**src/rtl/data_mem_arbiter.sv**
```systemverilog
`default_nettype none
// ============================================================================
// Module      : data_mem_arbiter
// Description : Two-port round-robin arbiter in front of a single-port data
//               memory. One transaction in flight: IDLE -> ACCESS -> DONE.
// Revision    : 1.0 - initial release
// ============================================================================
module data_mem_arbiter #(
    parameter int ADDR_W = 14,
    parameter int DATA_W = 32
) (
    input  logic              clk,
    input  logic              rst_n,
    input  logic              p0_req,
    input  logic              p0_we,
    input  logic [ADDR_W-1:0] p0_addr,
    input  logic [DATA_W-1:0] p0_wdata,
    output logic              p0_ack,
    output logic [DATA_W-1:0] p0_rdata,
    input  logic              p1_req,
    input  logic              p1_we,
    input  logic [ADDR_W-1:0] p1_addr,
    input  logic [DATA_W-1:0] p1_wdata,
    output logic              p1_ack,
    output logic [DATA_W-1:0] p1_rdata,
    output logic [ADDR_W-1:0] mem_addr,
    output logic              mem_we,
    output logic [DATA_W-1:0] mem_wdata,
    input  logic [DATA_W-1:0] mem_rdata
);

    localparam logic [1:0] c_idle   = 2'd0;
    localparam logic [1:0] c_access = 2'd1;
    localparam logic [1:0] c_done   = 2'd2;

    logic [1:0]        r_state;
    logic [1:0]        w_next_state;
    logic              r_gnt;        // 1 = port 1 owns the current transaction
    logic              r_last_grant; // 1 = port 1 was granted last
    logic              r_we;
    logic [ADDR_W-1:0] r_addr;
    logic [DATA_W-1:0] r_wdata;
    logic [DATA_W-1:0] r_rdata;
    logic              w_any_req;
    logic              w_pick_p1;

    assign w_any_req = p0_req | p1_req;
    // Port 1 wins when alone, or on a tie when port 0 was granted last.
    assign w_pick_p1 = p1_req & (~p0_req | ~r_last_grant);

    always_ff @(posedge clk or negedge rst_n) begin
        if (!rst_n) begin
            r_state <= c_idle;
        end else begin
            r_state <= w_next_state;
        end
    end

    always_comb begin
        w_next_state = r_state;
        case (r_state)
            c_idle:   if (w_any_req) w_next_state = c_access;
            c_access: w_next_state = c_done;
            c_done:   w_next_state = c_idle;
            default:  w_next_state = c_idle;
        endcase
    end

    always_ff @(posedge clk or negedge rst_n) begin
        if (!rst_n) begin
            r_gnt        <= 1'b0;
            r_last_grant <= 1'b1;
            r_we         <= 1'b0;
            r_addr       <= '0;
            r_wdata      <= '0;
            r_rdata      <= '0;
        end else begin
            if (r_state == c_idle && w_any_req) begin
                r_gnt        <= w_pick_p1;
                r_last_grant <= w_pick_p1;
                r_we         <= w_pick_p1 ? p1_we    : p0_we;
                r_addr       <= w_pick_p1 ? p1_addr  : p0_addr;
                r_wdata      <= w_pick_p1 ? p1_wdata : p0_wdata;
            end
            // Writes leave the previously captured read data in place.
            if (r_state == c_access && !r_we) begin
                r_rdata <= mem_rdata;
            end
        end
    end

    always_comb begin
        mem_we = 1'b0;
        p0_ack = 1'b0;
        p1_ack = 1'b0;
        case (r_state)
            c_access: mem_we = r_we;
            c_done: begin
                p0_ack = ~r_gnt;
                p1_ack = r_gnt;
            end
            default: ;
        endcase
    end

    assign mem_addr  = r_addr;
    assign mem_wdata = r_wdata;
    assign p0_rdata  = r_rdata;
    assign p1_rdata  = r_rdata;

endmodule
`default_nettype wire

```
**config.mk**
```make
export PLATFORM = ihp-sg13g2
export DESIGN_NAME = data_mem_arbiter
export DESIGN_NICKNAME = d
export VERILOG_FILES = /design/src/rtl/data_mem_arbiter.sv
export SDC_FILE = /design/constraint.sdc
export NUM_CORES = 1
export LEC_CHECK = 0
export CAP_MARGIN = 20
export CELL_PAD_IN_SITES_DETAIL_PLACEMENT = 0
export CELL_PAD_IN_SITES_GLOBAL_PLACEMENT = 1
export CORE_MARGIN = 25
export CORE_UTILIZATION = 47
export DETAILED_ROUTE_END_ITERATION = 10
export DONT_BUFFER_PORTS = 1
export GPL_TIMING_DRIVEN = 0
export PLACE_DENSITY_LB_ADDON = 0.1
export SLEW_MARGIN = 20
export SYNTH_ARGS = -nofsm -noshare
export SYNTH_HDL_FRONTEND = slang
export SYNTH_SLANG_ARGS = --single-unit
```
**constraint.sdc**
```tcl
create_clock -name clk -period 1.2 [get_ports clk]
set_input_delay 0.12 -clock clk [delete_from_list [all_inputs] [get_ports clk]]
set_output_delay 0.12 -clock clk [all_outputs]
set_load 0.03 [all_outputs]
```
==> summary.md, run 1 <==
| Metric | Value |
|---|---|
| CP endpoint kind | `flip-flop` |
| Share of post-route cells with drive strength above 1 | `0.131` |
| Clock transition at the registers of the reported paths | `0.04 ns` |
| Remaining DRCs | `0` |
| Hold endpoint | `mem_wdata[4]` |
| Initial core utilization | `0.483` |
| Critical path peak fanout | `8` |
| Max_cap viols | `0` |
| Worst hold path depth | `4` |
| Crit path DAT | `around 1.4 ns` |
| GRT Residual Overflow | `0` |
| Layout area overhead | `39.3%` |
| Post-Route WL | `25000 um` |
| Commonest non-fill, non-tap cell in the layout | `dlygate4sd3_1` |
| Distinct cells, synth | `20` |
| CP top delay family | `buffers and inverters` |
| Peak supply drop | `32400 uV` |
| HP Start | `p1_req` |
| Status | `finished with violations` |
| Worst R2R Path Depth | `7` |
| Synthesized instance count | `401` |
| Via-to-Cell Ratio | `6.90` |
| Routed Antenna Nets | `0` |
| Fin Setup TNS | `0 ns` |
| Drt wl/cell | `41.5 um` |
| Failing checks | `fanout limit` |
| Worst slew pin tran | `0.787 ns` |
| Slew headroom | `0.686` |
| Final period utilization | `0.972` |
| Worst Path Buf+Inv | `4` |
| # setup viols final | `0` |
| Row cnt | `33` |
| Die W | `approximately 180 um` |
| # port buffers | `0` |
| Hold Crit Class | `input pin to flip-flop` |
| Worst Path Required | `1.41 ns` |
| Initial antenna violation count | `0` |
| Root Driver | `buf_4` |
| Most frequent cells in the layout | `dlygate4sd3_1, nand4_1, dfrbpq_1` |
| Worst R2R Start | `r_last_grant` |
| Final Hold Vio Count | `0` |
| FMAX | `857 MHz` |
| DIE HEIGHT | `177 um` |
| Total Nets Final | `722` |
| Clock Tree Buf Depth | `2` |
| Clock skew | `around 0.0034 ns` |
| Clock Latency Late Sink | `between 0.3 and 0.4 ns` |
| Core ar. | `15800 um2` |
| RSZ-0062 raised after global routing | `no` |
| Yosys Warn Count | `1` |
| Via count | `4160` |
| Avg Cell Area, Syn | `19.0 um2` |
| Pin count of the biggest net entering global routing | `84` |
| Antenna diode count | `0` |
| Leakage Power | `between 400 and 500 nW` |
| CTS Sinks | `83` |
| Router iterations before antenna repair | `4` |
| Num ports | `approximately 240` |
| CP startpoint kind | `flip-flop` |
| Netlist Area Pre-Place | `7630 um2` |
| Htree depth | `4` |
| Final core occ | `0.672` |
| Seq/Total Area, Yosys | `0.533` |
| Seq cells post-synth | `between 80 and 90` |
| Taps Inserted | `0` |
| Cell area power density | `1310 nW/um2` |
| Initial DRC Count | `335` |
| Worst path cell trace | `nand2b_2 -> buf_4 -> buf_2 -> buf_2 -> buf_2 -> nand4_1 -> nand3_1` |
| FF-to-FF setup slack | `0.03 ns` |
| R2R Path End | `mem_wdata[12]` |
| Die area | `31500 um2` |
| First-pass GRT wire length | `34400 um` |
| Max-slew violations | `0` |
| RD Place Congestion | `0.599` |
| Crit-path slowest cell | `dfrbpq_1` |
| All-Layer GR Usage | `0.101` |
| Vias in the first global route | `slightly above 4000` |
| Post-DP HPWL | `18100 um` |
| Most Frequent Cell on Critical Path | `buf_2` |
| Critical path's largest stage delay | `0.21 ns` |
| Post-CTS Setup Inserts | `0` |
| Max-fanout violation count | `3` |
| Crit Path Category | `flip-flop to flip-flop` |
| CTS buffer count | `17` |
| CTS tree | `done` |
| Mapped Nets | `531` |
| Tmin final | `roughly 1.2 ns` |
state kept, by name, indices dropped and copies added (netlist names):
signal        count
mem_addr         14
mem_wdata        32
p0_rdata         32
r_gnt             1
r_last_grant      1
r_state           2
r_we              1
area by class of cell:
class,count,area [um2]
repair buffers,173,2520
flip-flops and latches,83,4070
fillers,697,5180
plain buffers,79,942
multi-input cells,236,2620
clock buffers,17,392
inverters,2,10.9
clock inverters,13,70.8
metal layers:
metal	vias up	routed length (um)	track usage
Metal1	1931	-	-
Metal2	2014	12700	0.262
Metal3	213	10800	0.151
Metal4	2	1540	0.00329
Metal5	-	1	0
worst max path at each step:
stage	slack, ns	cells after the start	startpoint	end
finish	0.03	7	r_last_grant	mem_wdata[12]
global route	0.0009	8	r_state[1]	mem_addr[2]
CTS	0.01	8	r_state[1]	mem_wdata[16]
detailed placement	-0.21	8	r_state[1]	mem_wdata[13]
global placement	0.29	6	r_state[0]	mem_wdata[8]
floorplan	0.35	5	r_state[0]	p0_rdata[10]
metrics by stage:
stage / cell area [um2] / power (mW) / std cells / worst slack, ns / hold slack [ns]
floorplan: 7630 / 10.4 / 401 / 0.348 / 0.217
global placement: 7630 / 11.4 / 401 / 0.292 / 0.240
detailed placement: 7940 / 11.7 / 444 / -0.214 / 0.245
CTS: 10100 / 13.8 / 575 / 0.0117 / -0.0840
global route: 10600 / 14.6 / 603 / 0.000927 / 0.0853
finish: 10600 / 14.0 / 603 / 0.0330 / 0.101
power breakdown:
group	switching, mW	internal, mW
logic	2.38	2.19
clock network	0.769	1.04
registers	1.94	5.65
synthesized netlist by cell type:
library cell	instances	area, um2
nand2_2	1	10.9
o21ai_1	49	445
buf_16	3	136
nand2b_2	1	14.5
dfrbpq_1	83	4070
nor2b_1	1	9.07
nor2_1	2	14.5
or2_1	1	9.07
inv_1	2	10.9
buf_8	11	259
mux2_2	2	39.9
nand3_1	49	445
buf_4	4	58.1
and2_1	3	27.2
buf_1	44	319
nand4_1	94	1020
mux2_1	30	544
nor2_2	1	10.9
nor2b_2	2	25.4
buf_2	18	163
tightest hold or removal path: stages:
cell,delay [ns]
buf_4,0.07
buf_1,0.09
nand4_1,0.05
nand3_1,0.06
cell families after synthesis:
kind of cell | share of synthesized area
AOI/OAI and AO/OA | 0.0583
buffers and inverters | 0.124
DFF | 0.533
muxes | 0.0766
and+or+nand+nor | 0.208
repair_timing:
action | CTS | global route
hold buffers | 101 | 29
resized for setup | 13 | 13
hold endpoints to repair | 152 | 83
pin swaps | 0 | 8
endpoints found under the setup margin | 35 | 61
(Power assumes the default switching activity.)
==> inputs of run 2 (changes only) <==
Settings changed: CORE_UTILIZATION 47 to 45.
==> summary.md, run 2 (synthesis results as in run 1) <==
| Metric | Value |
|---|---|
| Drt wl/cell | `41.1 um (-1.0%)` |
| All-Layer GR Usage | `0.0963 (-0.00460)` |
| Taps Inserted | `0 (unchanged)` |
| Share of post-route cells with drive strength above 1 | `0.134 (+0.00309)` |
| Clock transition at the registers of the reported paths | `0.04 ns (about the same)` |
| Status | `finished with violations` |
| Worst Path Required | `1.42 ns (about the same)` |
| CTS buffer count | `17 (unchanged)` |
| Max_cap viols | `0 (unchanged)` |
| Via count | `4173 (+0.31%)` |
| Pre-CTS setup slack | `-0.242 ns (-0.0282 ns)` |
| Row cnt | `34 (+3.0%)` |
| GRT Residual Overflow | `0 (unchanged)` |
| # port buffers | `0 (unchanged)` |
| Final core occ | `0.635 (-0.0372)` |
| Num ports | `243 (unchanged)` |
| Post-route setup slack | `0.0462 ns (+0.0132 ns)` |
| Via-to-Cell Ratio | `6.91 (+0.15%)` |
| Crit path DAT | `1.38 ns (about the same)` |
| Failing checks | `hold timing, fanout limit` |
| Initial core utilization | `0.458 (-0.0246)` |
| FMAX | `867 MHz (+1.1%)` |
| Fin Setup TNS | `0 ns (unchanged)` |
| Post-Route WL | `24800 um (-0.87%)` |
| CP startpoint kind | `flip-flop` |
| Routed Antenna Nets | `0 (unchanged)` |
| CP endpoint kind | `flip-flop` |
| Die W | `180 um (+1.6%)` |
| CTS Sinks | `83 (unchanged)` |
| Max-fanout violation count | `1 (-2)` |
| Pin count of the biggest net entering global routing | `84 (unchanged)` |
| CTS tree | `done` |
| Clock Tree Buf Depth | `2 (unchanged)` |
| Router iterations before antenna repair | `5 (+1)` |
| Fin cells | `604 (+0.17%)` |
| Die area | `32500 um2 (+3.2%)` |
| Clock skew | `0.00641 ns (+0.00299 ns)` |
| Final period utilization | `0.962 (-0.0110)` |
| Vias in the first global route | `4029 (-0.49%)` |
| WHS | `-0.113 ns (-0.214 ns)` |
| Initial antenna violation count | `0 (unchanged)` |
| Total Nets Final | `723 (+0.14%)` |
| Placed Cells incl. Taps | `444 (unchanged)` |
| Most frequent cells in the layout | `dlygate4sd3_1, nand4_1, dfrbpq_1` |
| Crit Path Category | `flip-flop to flip-flop` |
| Critical path peak fanout | `4 (-4)` |
| Hold Crit Class | `input pin to asynchronous set/reset pin` |
| Max-slew violations | `0 (unchanged)` |
| Worst slew pin tran | `0.207 ns (-0.579 ns)` |
| Root Driver | `buf_4` |
| First-pass GRT wire length | `34300 um (-0.15%)` |
| Clock Latency Late Sink | `0.34 ns (about the same)` |
| Design Power | `14.0 mW (+0.19%)` |
| Core ar. | `16700 um2 (+5.4%)` |
| Htree depth | `4 (unchanged)` |
| Final Hold Vio Count | `83 (+83)` |
| # setup viols final | `0 (unchanged)` |
| Post-DP HPWL | `18000 um (-0.73%)` |
| Layout area overhead | `38.6%` |
| Remaining DRCs | `0 (unchanged)` |
| Cell area power density | `1320 nW/um2 (+0.65%)` |
| Antenna diode count | `0 (unchanged)` |
| Commonest non-fill, non-tap cell in the layout | `dlygate4sd3_1` |
| RD Place Congestion | `0.591 (-1.4%)` |
| Initial DRC Count | `352 (+5.1%)` |
| DIE HEIGHT | `180 um (+1.6%)` |
| Leakage Power | `490 nW (+13%)` |
| RSZ-0062 raised after global routing | `no` |
| Peak supply drop | `8420 uV (-74%)` |
| Tmin final | `1.15 ns (-0.0132 ns)` |
| Slew headroom | `0.917 (+0.231)` |
run 2: cell count changes in the layout (fill, tap and decap cells not counted), sizes merged:
cell         delta
buf             +4
dlygate4sd3     -3
run 2: power breakdown:
group	switching, mW	internal, mW
Sequential	1.95	5.65
Combinational	2.35	2.23
Clock	0.774	1.04
run 2: final cells by class:
cell class | count | area [um2]
buffer | 80 | 942
clock buffer | 17 | 392
clock inverter | 13 | 70.8
fill | 758 | 6080
inverter | 2 | 10.9
multi-input combinational | 236 | 2620
sequential | 83 | 4070
timing repair buffer | 173 | 2470
run 2: stage by stage:
step	instance area [um2]	hold WS, ns
5_1_grt	10600	-0.133
2_1_floorplan	7630	0.217
3_3_place_gp	7630	0.241
4_1_cts	10100	-0.0966
3_5_place_dp	7940	0.245
6_report	10600	-0.113
run 2: what timing repair did:
item | CTS | global route
setup buffers | 0 | 4
gates resized for setup | 10 | 19
pin swaps | 0 | 4
setup endpoints to repair | 40 | 61
endpoints found under the hold margin | 162 | 108
hold buffers | 101 | 25
run 2: critical path, stage by stage (launching register included):
cell and delay [ns]:
dfrbpq_2 0.19, or2_1 0.10, buf_2 0.10, buf_8 0.08, o21ai_1 0.10, nand3_1 0.09, dlygate4sd3_1 0.38
run 2: layer usage:
| layer | wire (um) | GRT usage | part of all wire |
|---|---|---|---|
| Metal2 | 12900 | 0.246 | 0.52 |
| Metal3 | 10800 | 0.149 | 0.43 |
| Metal4 | 1120 | 0.000675 | 0.045 |
| Metal5 | 2 | 0 | 0.000081 |
run 2: worst paths after layout:
kind                                 end        from  slack, ns  cells after the start
setup / recovery           mem_wdata[25]  r_state[0]       0.05                      6
hold / removal             mem_wdata[11]       rst_n      -0.11                      0
setup reg to reg           mem_wdata[25]  r_state[0]       0.05                      6
hold reg to reg               r_state[1]  r_state[1]       0.27                      1
max in group asynchronous    p0_rdata[3]       rst_n       1.22                      0
min in group clk           mem_wdata[31]      p0_req       0.10                      4
==> inputs of run 3 (changes only) <==
Settings changed: HOLD_SLACK_MARGIN from default to 0.1, PLACE_DENSITY from default to 0.9, PLACE_DENSITY_LB_ADDON 0.1 to default.
==> summary.md, run 3 (synthesis results as in run 1) <==
| Metric | Value |
|---|---|
| Slew headroom | `0.915 (-0.00288)` |
| All-Layer GR Usage | `0.101 (+0.00483)` |
| Worst Path Required | `1.40 ns (-0.02 ns)` |
| Tmin final | `1.19 ns (+0.0397 ns)` |
| WHS | `-0.109 ns (+0.00359 ns)` |
| Critical path's largest stage delay | `0.20 ns (-0.18 ns)` |
| Worst path cell trace | `or2_1 -> buf_2 -> buf_8 -> buf_4 -> buf_8 -> buf_2 -> o21ai_1 -> nand3_1` |
| Post-Route WL | `26200 um (+5.5%)` |
| Hold Crit Class | `input pin to asynchronous set/reset pin` |
| Max-fanout violation count | `1 (unchanged)` |
| Crit-path slowest cell | `dfrbpq_1` |
| Post-DP HPWL | `18500 um (+3.0%)` |
| Crit Path Category | `flip-flop to flip-flop` |
| Clock Latency Late Sink | `0.33 ns (about the same)` |
| Metal2 WL | `12800 um (-1.4%)` |
| Row cnt | `34 (unchanged)` |
| Routed Antenna Nets | `0 (unchanged)` |
| Htree depth | `4 (unchanged)` |
| # setup viols final | `0 (unchanged)` |
| Worst R2R Path Depth | `8 (+2)` |
| Die area | `32500 um2 (unchanged)` |
| Placed Cells incl. Taps | `444 (unchanged)` |
| Design Power | `14.0 mW (-0.21%)` |
| Initial antenna violation count | `0 (unchanged)` |
| DR WL Metal3 | `11600 um (+8.2%)` |
| Share of post-route cells with drive strength above 1 | `0.128 (-0.00620)` |
| Pin count of the biggest net entering global routing | `84 (unchanged)` |
| Total Nets Final | `721 (-0.28%)` |
| Final core occ | `0.634 (-0.00109)` |
| GR Util Metal3 | `0.162 (+0.0131)` |
| Final period utilization | `0.995 (+0.0331)` |
| DIE HEIGHT | `180 um (unchanged)` |
| Worst Path Buf+Inv | `5 (+2)` |
| First-pass GRT wire length | `36000 um (+4.8%)` |
| Taps Inserted | `0 (unchanged)` |
| Remaining DRCs | `0 (unchanged)` |
| Clock transition at the registers of the reported paths | `0.04 ns (about the same)` |
| Crit path DAT | `1.39 ns (about the same)` |
| CTS buffer count | `17 (unchanged)` |
| Critical path peak fanout | `8 (+4)` |
| GRT Residual Overflow | `0 (unchanged)` |
| Num ports | `243 (unchanged)` |
| Cell area power density | `1320 nW/um2 (about the same)` |
| R2R Path End | `mem_wdata[5]` |
| Peak supply drop | `12800 uV (+52%)` |
| RD Place Congestion | `0.618 (+4.7%)` |
| CTS Sinks | `83 (unchanged)` |
| Most Crowded Layer GR | `Metal2` |
| Worst slew pin tran | `0.214 ns (+0.00723 ns)` |
| Core ar. | `16700 um2 (unchanged)` |
| Via count | `4310 (+3.3%)` |
| Root Driver | `buf_4` |
| Drt wl/cell | `43.5 um (+5.9%)` |
| Leakage Power | `493 nW (+0.63%)` |
| Footprint of the multi-input gates | `2620 um2 (unchanged)` |
| CTS tree | `done` |
| Clock skew | `0.00471 ns (-0.00170 ns)` |
| CP endpoint kind | `flip-flop` |
| Layout area overhead | `38.4%` |
| FF-to-FF setup slack | `0.007 ns (-0.04 ns)` |
| Metal4 Resource Use GR | `0.00594 (+0.00527)` |
| Metal4 WL | `1790 um (+60%)` |
| # port buffers | `0 (unchanged)` |
| Antenna diode count | `0 (unchanged)` |
| CP startpoint kind | `flip-flop` |
| Fin Setup TNS | `0 ns (unchanged)` |
| Worst R2R Start | `r_state[0]` |
| Max-slew violations | `0 (unchanged)` |
| FMAX | `838 MHz (-3.3%)` |
| Register area | `4070 um2 (about the same)` |
| Max_cap viols | `0 (unchanged)` |
| Clock Tree Buf Depth | `2 (unchanged)` |
| GR Util Metal2 | `0.246 (about the same)` |
| Die W | `180 um (unchanged)` |
| Fin cells | `602 (-0.33%)` |
| Initial core utilization | `0.458 (unchanged)` |
| Vias in the first global route | `4141 (+2.8%)` |
| CP top delay family | `buffers and inverters` |
| Commonest non-fill, non-tap cell in the layout | `dlygate4sd3_1` |
| Router iterations before antenna repair | `4 (-1)` |
| Final Hold Vio Count | `83 (unchanged)` |
| Via-to-Cell Ratio | `7.16 (+3.6%)` |
| Post-route setup slack | `0.00651 ns (-0.0397 ns)` |
| Fillers | `750 (-1.1%)` |
| Status | `finished with violations` |
| Initial DRC Count | `393 (+12%)` |
| Pre-CTS setup slack | `-0.187 ns (+0.0544 ns)` |
| Failing checks | `hold timing, fanout limit` |
| Most frequent cells in the layout | `dlygate4sd3_1, nand4_1, dfrbpq_1` |
## run 3: changes by cell type in the layout (fill, tap and decap cells not counted), sizes merged
cell,delta
buf,-4
dlygate4sd3,+2
## run 3: worst max-delay path by stage
stage                from             to  slack, ns  cells after the start
2_1_floorplan  r_state[0]   p0_rdata[10]       0.35                      5
3_3_place_gp   r_state[0]   p0_rdata[28]       0.28                      5
3_5_place_dp   r_state[0]   mem_addr[11]      -0.19                      8
4_1_cts        r_state[1]  mem_wdata[15]     0.0007                      8
5_1_grt        r_state[0]   mem_wdata[5]      -0.05                      8
6_report       r_state[0]   mem_wdata[5]      0.007                      8
## run 3: timing repair
item | 4_1_cts | 5_1_grt
pin swaps | 0 | 10
endpoints found under the setup margin | 44 | 51
endpoints found under the hold margin | 162 | 108
setup buffers | 0 | 0
resized for setup | 12 | 11
hold buffers | 101 | 27
## run 3: cell type report
| cell class | count | share of cell area |
|---|---|---|
| Buffer | 80 | 0.0892 |
| Sequential cell | 83 | 0.385 |
| Inverter | 2 | 0.00103 |
| Timing Repair Buffer | 171 | 0.233 |
| Clock buffer | 17 | 0.0371 |
| Multi-Input combinational cell | 236 | 0.248 |
| Clock inverter | 13 | 0.00670 |
## run 3: report_power, final
group / total, mW / switching, mW / internal, mW
Sequential: 7.63 / 1.98 / 5.65
Clock: 1.79 / 0.751 / 1.04
Combinational: 4.54 / 2.40 / 2.14
Total: 14.0 / 5.13 / 8.82
## run 3: stage by stage
step	cell area (um2)	hold slack (ns)
6_report	10600	-0.109
5_1_grt	10600	-0.117
4_1_cts	10100	-0.0884
3_5_place_dp	7940	0.245
3_3_place_gp	7630	0.242
2_1_floorplan	7630	0.217
## run 3: metal layers
layer | vias to the layer above | share of wire
Metal4 | 2 | 0.068
Metal2 | 2112 | 0.49
Metal5 | - | 0.000076
Metal1 | 1928 | -
Metal3 | 268 | 0.44
